**config.mk**
```make
export PLATFORM = ihp-sg13g2
export DESIGN_NAME = mem_arbiter_flat
export DESIGN_NICKNAME = d
export VERILOG_FILES = /design/src/rtl/mem_arb_pkg.sv /design/src/rtl/mem_arbiter_if.sv /design/src/rtl/mem_arb_pick.sv /design/src/rtl/mem_arbiter.sv /design/src/flat_wrapper.sv
export SDC_FILE = /design/constraint.sdc
export NUM_CORES = 1
export LEC_CHECK = 0
export ABC_AREA = 0
export BUFFER_PORTS_ARGS = -buffer_cell sg13g2_buf_2
export CAP_MARGIN = 20
export CORE_MARGIN = 20
export CORE_UTILIZATION = 48
export DETAILED_ROUTE_END_ITERATION = 8
export MAX_ROUTING_LAYER = Metal4
export PLACE_DENSITY = 0.94
export SYNTH_ARGS = -nofsm -noshare
export SYNTH_HDL_FRONTEND = slang
export SYNTH_SLANG_ARGS = --single-unit
export TNS_END_PERCENT = 100
```
**constraint.sdc**
```tcl
create_clock -name clk -period 4.2 [get_ports clk]
set_clock_uncertainty 0.15 [all_clocks]
set_input_delay 1.26 -clock clk [delete_from_list [all_inputs] [get_ports clk]]
set_output_delay 1.26 -clock clk [all_outputs]
set_load 0.03 [all_outputs]
```
**src/rtl/mem_arb_pkg.sv**
```systemverilog
// ============================================================================
// Module : mem_arb_pkg
// Brief  : Shared state/grant encodings for the unified-memory arbiter.
// Rev    : 1.0  initial release
// ============================================================================
`default_nettype none

package mem_arb_pkg;

  typedef enum logic [1:0] {
    IDLE   = 2'd0,
    BUSY_I = 2'd1,
    BUSY_D = 2'd2
  } state_t;

  typedef enum logic [1:0] {
    GNT_NONE = 2'd0,
    GNT_I    = 2'd1,
    GNT_D    = 2'd2
  } gnt_t;

  function automatic int wait_cnt_w(input int max_wait);
    return $clog2(max_wait + 1);
  endfunction

endpackage

`default_nettype wire

```
**src/rtl/mem_arbiter_if.sv**
```systemverilog
// ============================================================================
// Module : mem_arbiter_if
// Brief  : Core fetch/data ports and memory port of the arbiter.
// Rev    : 1.0  initial release
// ============================================================================
`default_nettype none

interface mem_arbiter_if #(
  parameter int AW = 32,
  parameter int DW = 32
);
  logic          i_req;
  logic [AW-1:0] i_addr;
  logic          i_done;
  logic [DW-1:0] i_rdata;

  logic          d_req;
  logic          d_we;
  logic [AW-1:0] d_addr;
  logic [DW-1:0] d_wdata;
  logic          d_done;
  logic [DW-1:0] d_rdata;

  logic          mem_req;
  logic          mem_we;
  logic [AW-1:0] mem_addr;
  logic [DW-1:0] mem_wdata;
  logic          mem_ack;
  logic [DW-1:0] mem_rdata;

  modport slave (
    input  i_req, i_addr, d_req, d_we, d_addr, d_wdata, mem_ack, mem_rdata,
    output i_done, i_rdata, d_done, d_rdata, mem_req, mem_we, mem_addr, mem_wdata
  );

  modport master (
    output i_req, i_addr, d_req, d_we, d_addr, d_wdata, mem_ack, mem_rdata,
    input  i_done, i_rdata, d_done, d_rdata, mem_req, mem_we, mem_addr, mem_wdata
  );
endinterface

`default_nettype wire

```
**src/rtl/mem_arb_pick.sv**
```systemverilog
// ============================================================================
// Module : mem_arb_pick
// Brief  : Data-first winner selection with fetch starvation guard.
// Rev    : 1.0  initial release
// ============================================================================
`default_nettype none

module mem_arb_pick
  import mem_arb_pkg::*;
#(
  parameter int MAX_WAIT = 4
) (
  input  wire  clk,
  input  wire  reset,
  input  wire  arb_en,
  input  wire  ei,
  input  wire  ed,
  output gnt_t gnt
);

  localparam int WCW = wait_cnt_w(MAX_WAIT);
  localparam logic [WCW-1:0] CNT_MAX = WCW'(MAX_WAIT);
  localparam logic [WCW-1:0] CNT_ONE = WCW'(1);

  logic [WCW-1:0] wait_cnt_q;
  logic [WCW-1:0] wait_cnt_d;

  always_comb begin
    gnt = GNT_NONE;
    if (arb_en) begin
      if (ei && ed) begin
        gnt = (wait_cnt_q == CNT_MAX) ? GNT_I : GNT_D;
      end else if (ei) begin
        gnt = GNT_I;
      end else if (ed) begin
        gnt = GNT_D;
      end
    end

    // Only a data win that actually made fetch wait counts as a loss.
    wait_cnt_d = wait_cnt_q;
    if (gnt == GNT_I) begin
      wait_cnt_d = '0;
    end else if (gnt == GNT_D && ei && wait_cnt_q != CNT_MAX) begin
      wait_cnt_d = wait_cnt_q + CNT_ONE;
    end
  end

  always_ff @(posedge clk or posedge reset) begin
    if (reset) begin
      wait_cnt_q <= '0;
    end else begin
      wait_cnt_q <= wait_cnt_d;
    end
  end

endmodule

`default_nettype wire

```
**src/rtl/mem_arbiter.sv**
```systemverilog
// ============================================================================
// Module : mem_arbiter
// Brief  : Shares one single-port memory between fetch and data ports.
// Rev    : 1.0  initial release
// ============================================================================
`default_nettype none

module mem_arbiter
  import mem_arb_pkg::*;
#(
  parameter int AW       = 32,
  parameter int DW       = 32,
  parameter int MAX_WAIT = 4
) (
  input  wire              clk,
  input  wire              reset,
  mem_arbiter_if.slave     bus,
  output logic             busy
);

  state_t        state_q,     state_d;
  logic          mem_req_q,   mem_req_d;
  logic          mem_we_q,    mem_we_d;
  logic [AW-1:0] mem_addr_q,  mem_addr_d;
  logic [DW-1:0] mem_wdata_q, mem_wdata_d;
  logic          i_done_q,    i_done_d;
  logic          d_done_q,    d_done_d;
  logic [DW-1:0] i_rdata_q,   i_rdata_d;
  logic [DW-1:0] d_rdata_q,   d_rdata_d;

  logic ei;
  logic ed;
  gnt_t gnt;

  // A requester still seeing its done pulse must not be granted again.
  assign ei = bus.i_req & ~i_done_q;
  assign ed = bus.d_req & ~d_done_q;

  mem_arb_pick #(
    .MAX_WAIT (MAX_WAIT)
  ) u_pick (
    .clk    (clk),
    .reset  (reset),
    .arb_en (state_q == IDLE),
    .ei     (ei),
    .ed     (ed),
    .gnt    (gnt)
  );

  always_comb begin
    state_d     = state_q;
    mem_req_d   = mem_req_q;
    mem_we_d    = mem_we_q;
    mem_addr_d  = mem_addr_q;
    mem_wdata_d = mem_wdata_q;
    i_done_d    = 1'b0;
    d_done_d    = 1'b0;
    i_rdata_d   = i_rdata_q;
    d_rdata_d   = d_rdata_q;

    case (state_q)
      IDLE: begin
        case (gnt)
          GNT_I: begin
            state_d     = BUSY_I;
            mem_req_d   = 1'b1;
            mem_we_d    = 1'b0;
            mem_addr_d  = bus.i_addr;
            mem_wdata_d = '0;
          end
          GNT_D: begin
            state_d     = BUSY_D;
            mem_req_d   = 1'b1;
            mem_we_d    = bus.d_we;
            mem_addr_d  = bus.d_addr;
            mem_wdata_d = bus.d_wdata;
          end
          default: ;
        endcase
      end
      BUSY_I: begin
        if (bus.mem_ack) begin
          state_d   = IDLE;
          mem_req_d = 1'b0;
          i_done_d  = 1'b1;
          i_rdata_d = bus.mem_rdata;
        end
      end
      BUSY_D: begin
        if (bus.mem_ack) begin
          state_d   = IDLE;
          mem_req_d = 1'b0;
          d_done_d  = 1'b1;
          if (!mem_we_q) begin
            d_rdata_d = bus.mem_rdata;
          end
        end
      end
      default: begin
        state_d   = IDLE;
        mem_req_d = 1'b0;
      end
    endcase
  end

  always_ff @(posedge clk or posedge reset) begin
    if (reset) begin
      state_q     <= IDLE;
      mem_req_q   <= 1'b0;
      mem_we_q    <= 1'b0;
      mem_addr_q  <= '0;
      mem_wdata_q <= '0;
      i_done_q    <= 1'b0;
      d_done_q    <= 1'b0;
      i_rdata_q   <= '0;
      d_rdata_q   <= '0;
    end else begin
      state_q     <= state_d;
      mem_req_q   <= mem_req_d;
      mem_we_q    <= mem_we_d;
      mem_addr_q  <= mem_addr_d;
      mem_wdata_q <= mem_wdata_d;
      i_done_q    <= i_done_d;
      d_done_q    <= d_done_d;
      i_rdata_q   <= i_rdata_d;
      d_rdata_q   <= d_rdata_d;
    end
  end

  assign bus.mem_req   = mem_req_q;
  assign bus.mem_we    = mem_we_q;
  assign bus.mem_addr  = mem_addr_q;
  assign bus.mem_wdata = mem_wdata_q;
  assign bus.i_done    = i_done_q;
  assign bus.i_rdata   = i_rdata_q;
  assign bus.d_done    = d_done_q;
  assign bus.d_rdata   = d_rdata_q;
  assign busy          = (state_q != IDLE);

endmodule

`default_nettype wire

```
**src/flat_wrapper.sv**
```systemverilog
// flat-port wrapper written by rule: the top's interface ports become plain ports
module mem_arbiter_flat import mem_arb_pkg::*;
#(
  parameter int AW       = 32,
  parameter int DW       = 32,
  parameter int MAX_WAIT = 4
)
  (clk, reset, busy, bus_i_req, bus_i_addr, bus_d_req, bus_d_we, bus_d_addr, bus_d_wdata, bus_mem_ack, bus_mem_rdata, bus_i_done, bus_i_rdata, bus_d_done, bus_d_rdata, bus_mem_req, bus_mem_we, bus_mem_addr, bus_mem_wdata);
  mem_arbiter_if #(.AW(AW), .DW(DW)) bus_i ();
  input  wire clk;
  input  wire reset;
  output logic busy;
  input wire logic [$bits(bus_i.i_req)-1:0] bus_i_req;
  input wire logic [$bits(bus_i.i_addr)-1:0] bus_i_addr;
  input wire logic [$bits(bus_i.d_req)-1:0] bus_d_req;
  input wire logic [$bits(bus_i.d_we)-1:0] bus_d_we;
  input wire logic [$bits(bus_i.d_addr)-1:0] bus_d_addr;
  input wire logic [$bits(bus_i.d_wdata)-1:0] bus_d_wdata;
  input wire logic [$bits(bus_i.mem_ack)-1:0] bus_mem_ack;
  input wire logic [$bits(bus_i.mem_rdata)-1:0] bus_mem_rdata;
  output wire logic [$bits(bus_i.i_done)-1:0] bus_i_done;
  output wire logic [$bits(bus_i.i_rdata)-1:0] bus_i_rdata;
  output wire logic [$bits(bus_i.d_done)-1:0] bus_d_done;
  output wire logic [$bits(bus_i.d_rdata)-1:0] bus_d_rdata;
  output wire logic [$bits(bus_i.mem_req)-1:0] bus_mem_req;
  output wire logic [$bits(bus_i.mem_we)-1:0] bus_mem_we;
  output wire logic [$bits(bus_i.mem_addr)-1:0] bus_mem_addr;
  output wire logic [$bits(bus_i.mem_wdata)-1:0] bus_mem_wdata;
  assign bus_i.i_req = bus_i_req;
  assign bus_i.i_addr = bus_i_addr;
  assign bus_i.d_req = bus_d_req;
  assign bus_i.d_we = bus_d_we;
  assign bus_i.d_addr = bus_d_addr;
  assign bus_i.d_wdata = bus_d_wdata;
  assign bus_i.mem_ack = bus_mem_ack;
  assign bus_i.mem_rdata = bus_mem_rdata;
  assign bus_i_done = bus_i.i_done;
  assign bus_i_rdata = bus_i.i_rdata;
  assign bus_d_done = bus_i.d_done;
  assign bus_d_rdata = bus_i.d_rdata;
  assign bus_mem_req = bus_i.mem_req;
  assign bus_mem_we = bus_i.mem_we;
  assign bus_mem_addr = bus_i.mem_addr;
  assign bus_mem_wdata = bus_i.mem_wdata;
  mem_arbiter #(.AW(AW), .DW(DW), .MAX_WAIT(MAX_WAIT)) u_core (.clk(clk), .reset(reset), .bus(bus_i), .busy(busy));
endmodule
```
==> impl_metrics.toml, run 1 <==
[routing]
wl_per_cell_um = 31.58
ant_nets = 0
drc = 0
drtIter0Drc = 247
drtPass1Iterations = 4
wirelength_um = 25080
viasPerCell = 5.623
dr_total_vias = 4465

[global_route]
grt_usage_pct = 13.57
globalRouteOverflowTotal = 0
antenna_found_initial = 0
grt_pass1_vias = 4868
grt_first_pass_wirelength_um = 36820
grt_max_degree = 17

[placement]
pre_cts_slack_ps = 1305
io_buffers = 266
gp_congestion = 0.7740
dp_hpwl_um = 19970

[yosys]
yosys_warnings = 1
syn-num-nets = 571
ys.flop_type = "dfrbpq_1"
yosysUniqueCellTypes = 23
yosysSeqAreaShare_pct = 67.50
synth_area_per_cell_um2 = 22.76
synthCells = 437
synthTopCellsByCount = "dfrbpq_1 (137), a22oi_1 (66), mux2_1 (64), nand2_1 (60), inv_1 (47)"
synth_seq_cells = 137
synthTopCellsByArea = "dfrbpq_1 (68%), mux2_1 (12%), a22oi_1 (7.2%), nand2_1 (4.4%), inv_1 (2.6%)"
synth_top_area_share_pct = 67.50
synth_top_area_cell = "dfrbpq_1"
synthesis.area_mm2 = 0.009945
synthMostInstantiatedCell = "dfrbpq_1"

[clock_network]
clk_pin_slew_ps = 20
cts_max_level = 5
insertion_delay_ps = 360
hold_buffers = 0
clock-root-buffer = "buf_8"
cts_resized = 0
cts_buffers = 49
clockBufferDepth = 3
cts_tree = "done"
clock_sinks = 137
cts_setup_buffers = 0

[critical_path]
r2r_cells = 11
crit_path_max_fanout = 8
r2r-start = "u_core.state_q[1]"
worstPathRequired_ps = 4290
arrival_ps = 2640
cp-end-kind = "register"
crit_path_start_kind = "input port"
crit_path_end = "u_core.bus.mem_wdata[30]"
r2r_end = "u_core.bus.mem_wdata[30]"
reg2reg_slack_ps = 2370
crit_start = "bus_i_req"
path_class = "in -> reg"

[die]
io_pins = 267
nWellTaps = 0
dieHeight_um = 183.9
die_w_um = 183.9
die-area_mm2 = 0.03383
placementRows = 37
initial_core_util_pct = 49.54
fp.coreArea_mm2 = 0.02007

[pwr]
power.leakage_nw = 515.8
powerDensity_mw_per_mm2 = 449.9
vdd_ir_drop_max_v = 0.01533
fin_total_pwr_mw = 6.318

[sta]
period_needed_ps = 2548
drv_fanout = 1
period_share_pct = 60.66
fmax_mhz = 392.5
final-hold-violation-count = 0
worst_slack_ps = 1652
slew_headroom_pct = 87.10
finalSetupViolCount = 0
worst_pin_slew_ps = 323.4
rsz0062_at_grt = "no"
fin_setup_tns_ps = 0
slew_viol_final = 0

[status]
failed_checks = "fanout limit"
status = "finished, violations left"

[cells_and_area]
area_growth_pct = 41.20
seq_area_mm2 = 0.006711
nets = 921
multi_input_area_mm2 = 0.002693
antennaDiodeCount = 0
drive_gt1_share_pct = 40.30
utilization_pct = 69.95
n_fill_cell = 819

[job]
maxCapViolations = 0

[worst_hold_path]
min_path_type = "reg -> reg"
[placed cells by master (no fill, tap or decap), drive strengths merged]
cell    count
nor3        2
dfrbpq    137
o21ai       6
and2        1
inv        56
a21oi      11
buf       372
nand2b      4
nand3b      1
nand3       1
a21o        2
nand2      60
nor2        5
mux2       64
nor2b       5
nand4       1
a22oi      66
[flip-flops by register name, summed over array words and instances (netlist names)]
signal / flops
u_core.u_pick.wait_cnt_q: 3
u_core.bus.d_rdata: 32
u_core.bus.mem_req: 1
u_core.bus.mem_wdata: 32
u_core.bus.mem_addr: 32
u_core.bus.mem_we: 1
u_core.bus.d_done: 1
u_core.bus.i_done: 1
u_core.state_q: 2
u_core.bus.i_rdata: 32
[final cells by class]
type / count / share of cell area (%)
sequential: 137 / 47.80
multi-input combinational: 229 / 19.18
timing repair buffer: 323 / 20.14
inverter: 47 / 1.822
clock inverter: 9 / 0.3489
clock buffer: 49 / 10.71
[metal layers]
layer | vias to the layer above | track usage, % | routed length (um)
Metal4 | 0 | 0 | 264
Metal3 | 59 | 15.88 | 11580
Metal2 | 2085 | 24.14 | 13230
Metal1 | 2321 | - | -
Metal5 | - | - | 0
[through the flow]
stage / hold WS, ps / instance area, um2 / instances
floorplan: 131.3 / 9945 / 437
global placement: 135.0 / 12490 / 736
detailed placement: 137.8 / 12490 / 736
CTS: 145.4 / 14040 / 794
global route: 159.6 / 14040 / 794
finish: 148.0 / 14040 / 794
[cell families after synthesis]
group | after synthesis | synth area share [%]
AND/OR/NAND/NOR | 80 | 6.314
buffers and inverters | 71 | 5.438
multiplexers | 64 | 11.68
flip-flops | 137 | 67.50
AO/OA/AOI/OAI | 85 | 9.063
[worst min path at each step]
stage	startpoint	end	slack (ps)	depth (start not counted)
final	u_core.bus.mem_wdata[11]	u_core.bus.mem_wdata[11]	150	2
after CTS	u_core.bus.mem_addr[28]	u_core.bus.mem_addr[28]	150	2
after global routing	u_core.bus.mem_addr[28]	u_core.bus.mem_addr[28]	160	2
after detailed placement	u_core.bus.mem_addr[28]	u_core.bus.mem_addr[28]	140	2
after floorplan	u_core.u_pick.wait_cnt_q[2]	u_core.u_pick.wait_cnt_q[2]	130	2
after global placement	u_core.bus.mem_req	u_core.bus.mem_req	140	2
[worst max-delay path, cell delays in order]
cell,delay [ps]
buf_2,60
nor2b_2,100
o21ai_1,280
buf_1,250
buf_1,190
buf_1,180
buf_1,190
a22oi_1,90
inv_1,40
[power breakdown]
group	internal, mW	switching (mW)
combinational	0.710	1.16
sequential	2.63	0.232
clock	1.13	0.458
total	4.47	1.85
Power figures use the tool's default switching activity.
==> inputs of run 2 (changes only) <==
--- a/config.mk
+++ b/config.mk
@@ -5,11 +5,11 @@
 export SDC_FILE = /design/constraint.sdc
 export NUM_CORES = 1
 export LEC_CHECK = 0
-export ABC_AREA = 0
+export ABC_AREA = 1
 export BUFFER_PORTS_ARGS = -buffer_cell sg13g2_buf_2
 export CAP_MARGIN = 20
 export CORE_MARGIN = 20
-export CORE_UTILIZATION = 48
+export CORE_UTILIZATION = 49
 export DETAILED_ROUTE_END_ITERATION = 8
 export MAX_ROUTING_LAYER = Metal4
 export PLACE_DENSITY = 0.94
==> constraint.sdc (replaced) <==
create_clock -name clk -period 2.55 [get_ports clk]
set_clock_uncertainty 0.15 [all_clocks]
set_input_delay 0.765 -clock clk [delete_from_list [all_inputs] [get_ports clk]]
set_output_delay 0.765 -clock clk [all_outputs]
set_load 0.03 [all_outputs]
==> run 2 against run 1 <==
Against the previous run:
- the run still ends with fanout limit unresolved
- largest cell class unchanged
- count of clock-buffer cells in the layout did not move
- non-clock buffer count rose by 26
- setup slack got worse by 880 ps
- die area rose by 3.8%
- register-to-register slack got worse by 1300 ps
- critical endpoint is now busy
- area after synthesis rose by 7.1%
- critical path depth fell by 6
- final cell count rose by 26%
- synthesized cell count rose by 44%
- design area rose by 5.5%
==> impl_metrics.toml, run 2 <==
[routing]
wirelength_um = 27520
route.metal3.wl_um = 9938
wl_per_cell_um = 27.47
drtIter0Drc = 397
wl_metal4_um = 1446
drtPass1Iterations = 5
viasPerCell = 5.573
routedLengthmetal2_um = 16140
dr_total_vias = 5584
ant_nets = 0
drc = 0

[sta]
drv_fanout = 1
slew_viol_final = 0
period_needed_ps = 1774
slew_headroom_pct = 88.90
worst_pin_slew_ps = 278.3
rsz0062_at_grt = "no"
finalSetupViolCount = 0
fin_setup_tns_ps = 0
final-hold-violation-count = 0
period_share_pct = 69.56
fmax_mhz = 563.8
hold_ws_ps = 136.9

[critical_path]
arrival_ps = 860
worstPathRequired_ps = 1640
reg2reg_slack_ps = 1050
cp-end-kind = "output port"
crit_path_max_fanout = 5
crit_path_start_kind = "register"
path_class = "reg -> out"

[global_route]
grt_usage_pct = 14.22
antenna_found_initial = 0
grt_max_degree = 17
grt_first_pass_wirelength_um = 40740
globalRouteOverflowTotal = 0
grt_pass1_vias = 5498

[pwr]
comb_power_share_pct = 29.7
power.leakage_nw = 515.8
vdd_ir_drop_max_v = 0.01932
switching_share_pct = 30.69
p_clk_share_pct = 25.4
pwr-share-seq_pct = 44.9
powerDensity_mw_per_mm2 = 701.3
p_sw_mw = 3.188
intPower_mw = 7.200

[cells_and_area]
antennaDiodeCount = 0
area_growth_pct = 39.08
drive_gt1_share_pct = 32.83
layout_common_cells = "buf_2 (269), nand2_1 (173), dfrbpq_1 (137)"
nets = 1129
final_common_cell = "buf_2"
n_fill_cell = 971
stdcell_count = 1002

[clock_network]
cts_setup_buffers = 0
clockBufferDepth = 3
hold_buffers = 0
clock-root-buffer = "buf_8"
cts_buffers = 49
cts_tree = "done"
cts_max_level = 5
clk_pin_slew_ps = 30
cts_resized = 0
clock_sinks = 137
insertion_delay_ps = 350

[yosys]
synthTopCellsByCount = "nand2_1 (173), dfrbpq_1 (137), o21ai_1 (100), inv_1 (94), nand3_1 (66)"
synthMostInstantiatedCell = "nand2_1"
synthCells = 631
synth_top_area_share_pct = 63.02
synth_area_per_cell_um2 = 16.88
synthesis.area_mm2 = 0.01065
yosysUniqueCellTypes = 19
yosysSeqAreaShare_pct = 63.02
synth_seq_cells = 137
yosys_warnings = 1
synth_top_area_cell = "dfrbpq_1"
syn-num-nets = 765
synthTopCellsByArea = "dfrbpq_1 (63%), nand2_1 (12%), o21ai_1 (8.5%), nand3_1 (5.6%), inv_1 (4.8%)"
ys.flop_type = "dfrbpq_1"

[die]
dieHeight_um = 187.4
initial_core_util_pct = 50.48
die-area_mm2 = 0.03513
die_w_um = 187.4
nWellTaps = 0
io_pins = 267
fp.coreArea_mm2 = 0.02110
placementRows = 38

[placement]
dp_hpwl_um = 22280
placedCellCount = 944
gp_congestion = 0.7150
io_buffers = 266

[job]
maxCapViolations = 0

[status]
failed_checks = "fanout limit"
status = "finished, violations left"

[worst_hold_path]
min_path_type = "reg -> reg"
run 2: kinds of logic after synthesis:
kind of cell | after synthesis | synth area share, %
and+or+nand+nor | 256 | 18.91
AOI/OAI and AO/OA | 105 | 9.046
DFF | 137 | 63.02
buffers and inverters | 133 | 9.029
run 2: area by class of cell:
class                      instances  area [um2]  share of cell area [%]
inverter                          97       535.2                   3.613
clock buffer                      49        1504                   10.15
timing repair buffer             349        3035                   20.49
sequential                       137        6711                   45.31
multi-input combinational        361        2977                   20.10
clock inverter                     9       48.99                  0.3307
run 2: through the flow:
step / total power, mW / setup slack (ps) / util (%) / area (um2)
6_report: 10.39 / 776.3 / 70.21 / 14810
5_1_grt: 10.84 / 707.6 / 70.21 / 14810
4_1_cts: 10.44 / 757.8 / 70.21 / 14810
3_5_place_dp: 7.769 / 456.1 / 62.85 / 13260
3_3_place_gp: 7.645 / 525.0 / 62.85 / 13260
2_1_floorplan: 6.566 / 231.3 / - / 10650
run 2: routing by layer:
metal | vias up | share of wire (%) | global-route usage, %
Metal4 | 0 | 5.3 | 0.9710
Metal3 | 163 | 36 | 13.25
Metal1 | 2853 | - | -
Metal2 | 2568 | 59 | 28.74
Metal5 | - | 0 | -
run 2: power groups by stage:
stage	sequential, mW	clock, mW	combinational (mW)
2_1_floorplan	5.49	0	1.07
3_3_place_gp	4.65	0	3.00
3_5_place_dp	4.68	0	3.09
4_1_cts	4.67	2.66	3.11
5_1_grt	4.74	2.76	3.34
6_report	4.66	2.63	3.09
run 2: final timing paths:
| check | cells past startpoint | end | from |
|---|---|---|---|
| min in group asynchronous | 2 | u_core.bus.mem_addr[0] | reset |
| worst max-delay path | 3 | busy | u_core.state_q[0] |
| worst min register to register | 2 | u_core.bus.mem_wdata[24] | u_core.bus.mem_wdata[24] |
| worst max register to register | 8 | u_core.bus.mem_addr[31] | u_core.state_q[0] |
| worst min-delay path | 2 | u_core.bus.mem_wdata[24] | u_core.bus.mem_wdata[24] |
| max in group asynchronous | 5 | u_core.bus.i_rdata[6] | reset |
run 2: critical path: stages (launching register included):
cell	delay [ps]
dfrbpq_1	210
nor2_2	120
inv_2	70
buf_2	120
==> inputs of run 3 (changes only) <==
==> constraint.sdc (replaced) <==
create_clock -name clk -period 1.8 [get_ports clk]
set_clock_uncertainty 0.15 [all_clocks]
set_input_delay 0.54 -clock clk [delete_from_list [all_inputs] [get_ports clk]]
set_output_delay 0.54 -clock clk [all_outputs]
set_load 0.03 [all_outputs]
==> run 3 against run 2 <==
Against the previous run:
- power rose by 43%
- sequential share of layout area fell by 0.30 points
- the run still ends with fanout limit unresolved
- first-iteration DRC count rose by 14%
- via count rose by 2.0%
- largest cell class unchanged
==> impl_metrics.toml, run 3 (synthesis gave the netlist of run 2 again) <==
[pwr]
fin_total_pwr_mw = 14.87
pwr-share-seq_pct = 44.6
p_clk_share_pct = 25.4
comb_power_share_pct = 30.1
powerDensity_mw_per_mm2 = 997.4
vdd_ir_drop_max_v = 0.02147
intPower_mw = 10.26
p_sw_mw = 4.616
switching_share_pct = 31.03
power.leakage_nw = 519.4

[die]
dieHeight_um = 187.4
die-area_mm2 = 0.03513
io_pins = 267
initial_core_util_pct = 50.48
placementRows = 38
nWellTaps = 0
die_w_um = 187.4
fp.coreArea_mm2 = 0.02110

[critical_path]
arrival_ps = 890
worstPathRequired_ps = 1110
crit_path_max_fanout = 5
cp-end-kind = "output port"
crit_path_start_kind = "register"
path_class = "reg -> out"
reg2reg_slack_ps = 400

[clock_network]
cts_buffers = 49
clock_sinks = 137
cts_setup_buffers = 0
clk_pin_slew_ps = 20
hold_buffers = 0
insertion_delay_ps = 360
clockBufferDepth = 3
cts_resized = 0
cts_tree = "done"
clock-root-buffer = "buf_8"
cts_max_level = 5

[routing]
ant_nets = 0
routedLengthmetal2_um = 16820
wirelength_um = 28640
route.metal3.wl_um = 10570
drtPass1Iterations = 4
wl_metal4_um = 1257
dr_total_vias = 5697
drtIter0Drc = 453
drc = 0
viasPerCell = 5.663
wl_per_cell_um = 28.47

[sta]
rsz0062_at_grt = "no"
finalSetupViolCount = 0
fin_setup_tns_ps = 0
period_share_pct = 88.05
final-hold-violation-count = 0
slew_headroom_pct = 88.32
slew_viol_final = 0
worst_pin_slew_ps = 292.9
fmax_mhz = 630.9
period_needed_ps = 1585
drv_fanout = 1

[placement]
dp_hpwl_um = 22450
io_buffers = 266
gp_congestion = 0.7230

[worst_hold_path]
min_path_type = "reg -> reg"

[global_route]
grt_first_pass_wirelength_um = 43150
grt_pass1_vias = 5864
grt_usage_pct = 14.97
globalRouteOverflowTotal = 0
antenna_found_initial = 0
grt_max_degree = 17

[cells_and_area]
layout_common_cells = "buf_2 (280), nand2_1 (173), dfrbpq_1 (137)"
final_common_cell = "buf_2"
n_fill_cell = 933
utilization_pct = 70.68
antennaDiodeCount = 0
drive_gt1_share_pct = 34.19
multi_input_area_mm2 = 0.002977
seq_area_mm2 = 0.006711
area_growth_pct = 40.02
nets = 1133

[job]
maxCapViolations = 0

[status]
status = "finished, violations left"
failed_checks = "fanout limit"
[run 3: critical path: stages (launching register included)]
cell	delay, ps
dfrbpq_1	220
nor2_2	130
inv_2	70
buf_2	120
[run 3: worst paths after layout]
check | from | endpoint | depth (start not counted)
setup / recovery | u_core.state_q[0] | busy | 3
hold / removal | u_core.bus.mem_wdata[11] | u_core.bus.mem_wdata[11] | 2
setup reg to reg | u_core.state_q[0] | u_core.bus.i_rdata[12] | 6
hold reg to reg | u_core.bus.mem_wdata[11] | u_core.bus.mem_wdata[11] | 2
max in group asynchronous | reset | u_core.bus.i_rdata[31] | 4
min in group asynchronous | reset | u_core.bus.i_rdata[27] | 2
[run 3: cell type report]
| class | instances | share of cell area (%) |
|---|---|---|
| clock inverters | 9 | 0.3285 |
| repair buffers | 353 | 21.00 |
| flip-flops and latches | 137 | 45.01 |
| inverters | 97 | 3.614 |
| multi-input cells | 361 | 19.97 |
| clock buffers | 49 | 10.09 |
[run 3: power by group through the flow]
stage	registers, mW	clock network [mW]	logic, mW
6_report	6.63	3.77	4.47
5_1_grt	6.72	3.95	4.83
4_1_cts	6.63	3.80	4.50
3_5_place_dp	6.64	0	4.45
3_3_place_gp	6.58	0	4.31
2_1_floorplan	7.77	0	1.52
[run 3: per-stage QoR]
step | hold slack, ps | setup WS (ps) | cell area (um2) | std cells
2_1_floorplan | 124.5 | 306.1 | 10660 | 631
3_3_place_gp | 126.2 | 167.0 | 13360 | 948
3_5_place_dp | 130.7 | 88.93 | 13360 | 948
4_1_cts | 139.6 | 198.3 | 14910 | 1006
5_1_grt | 150.0 | 165.1 | 14910 | 1006
6_report | 135.5 | 215.0 | 14910 | 1006
[run 3: routing by layer]
metal,up-vias,share of wire [%],GRT usage (%)
Metal5,-,0,-
Metal4,0,4.4,0.9458
Metal3,188,37,14.05
Metal2,2666,59,30.20
Metal1,2843,-,-
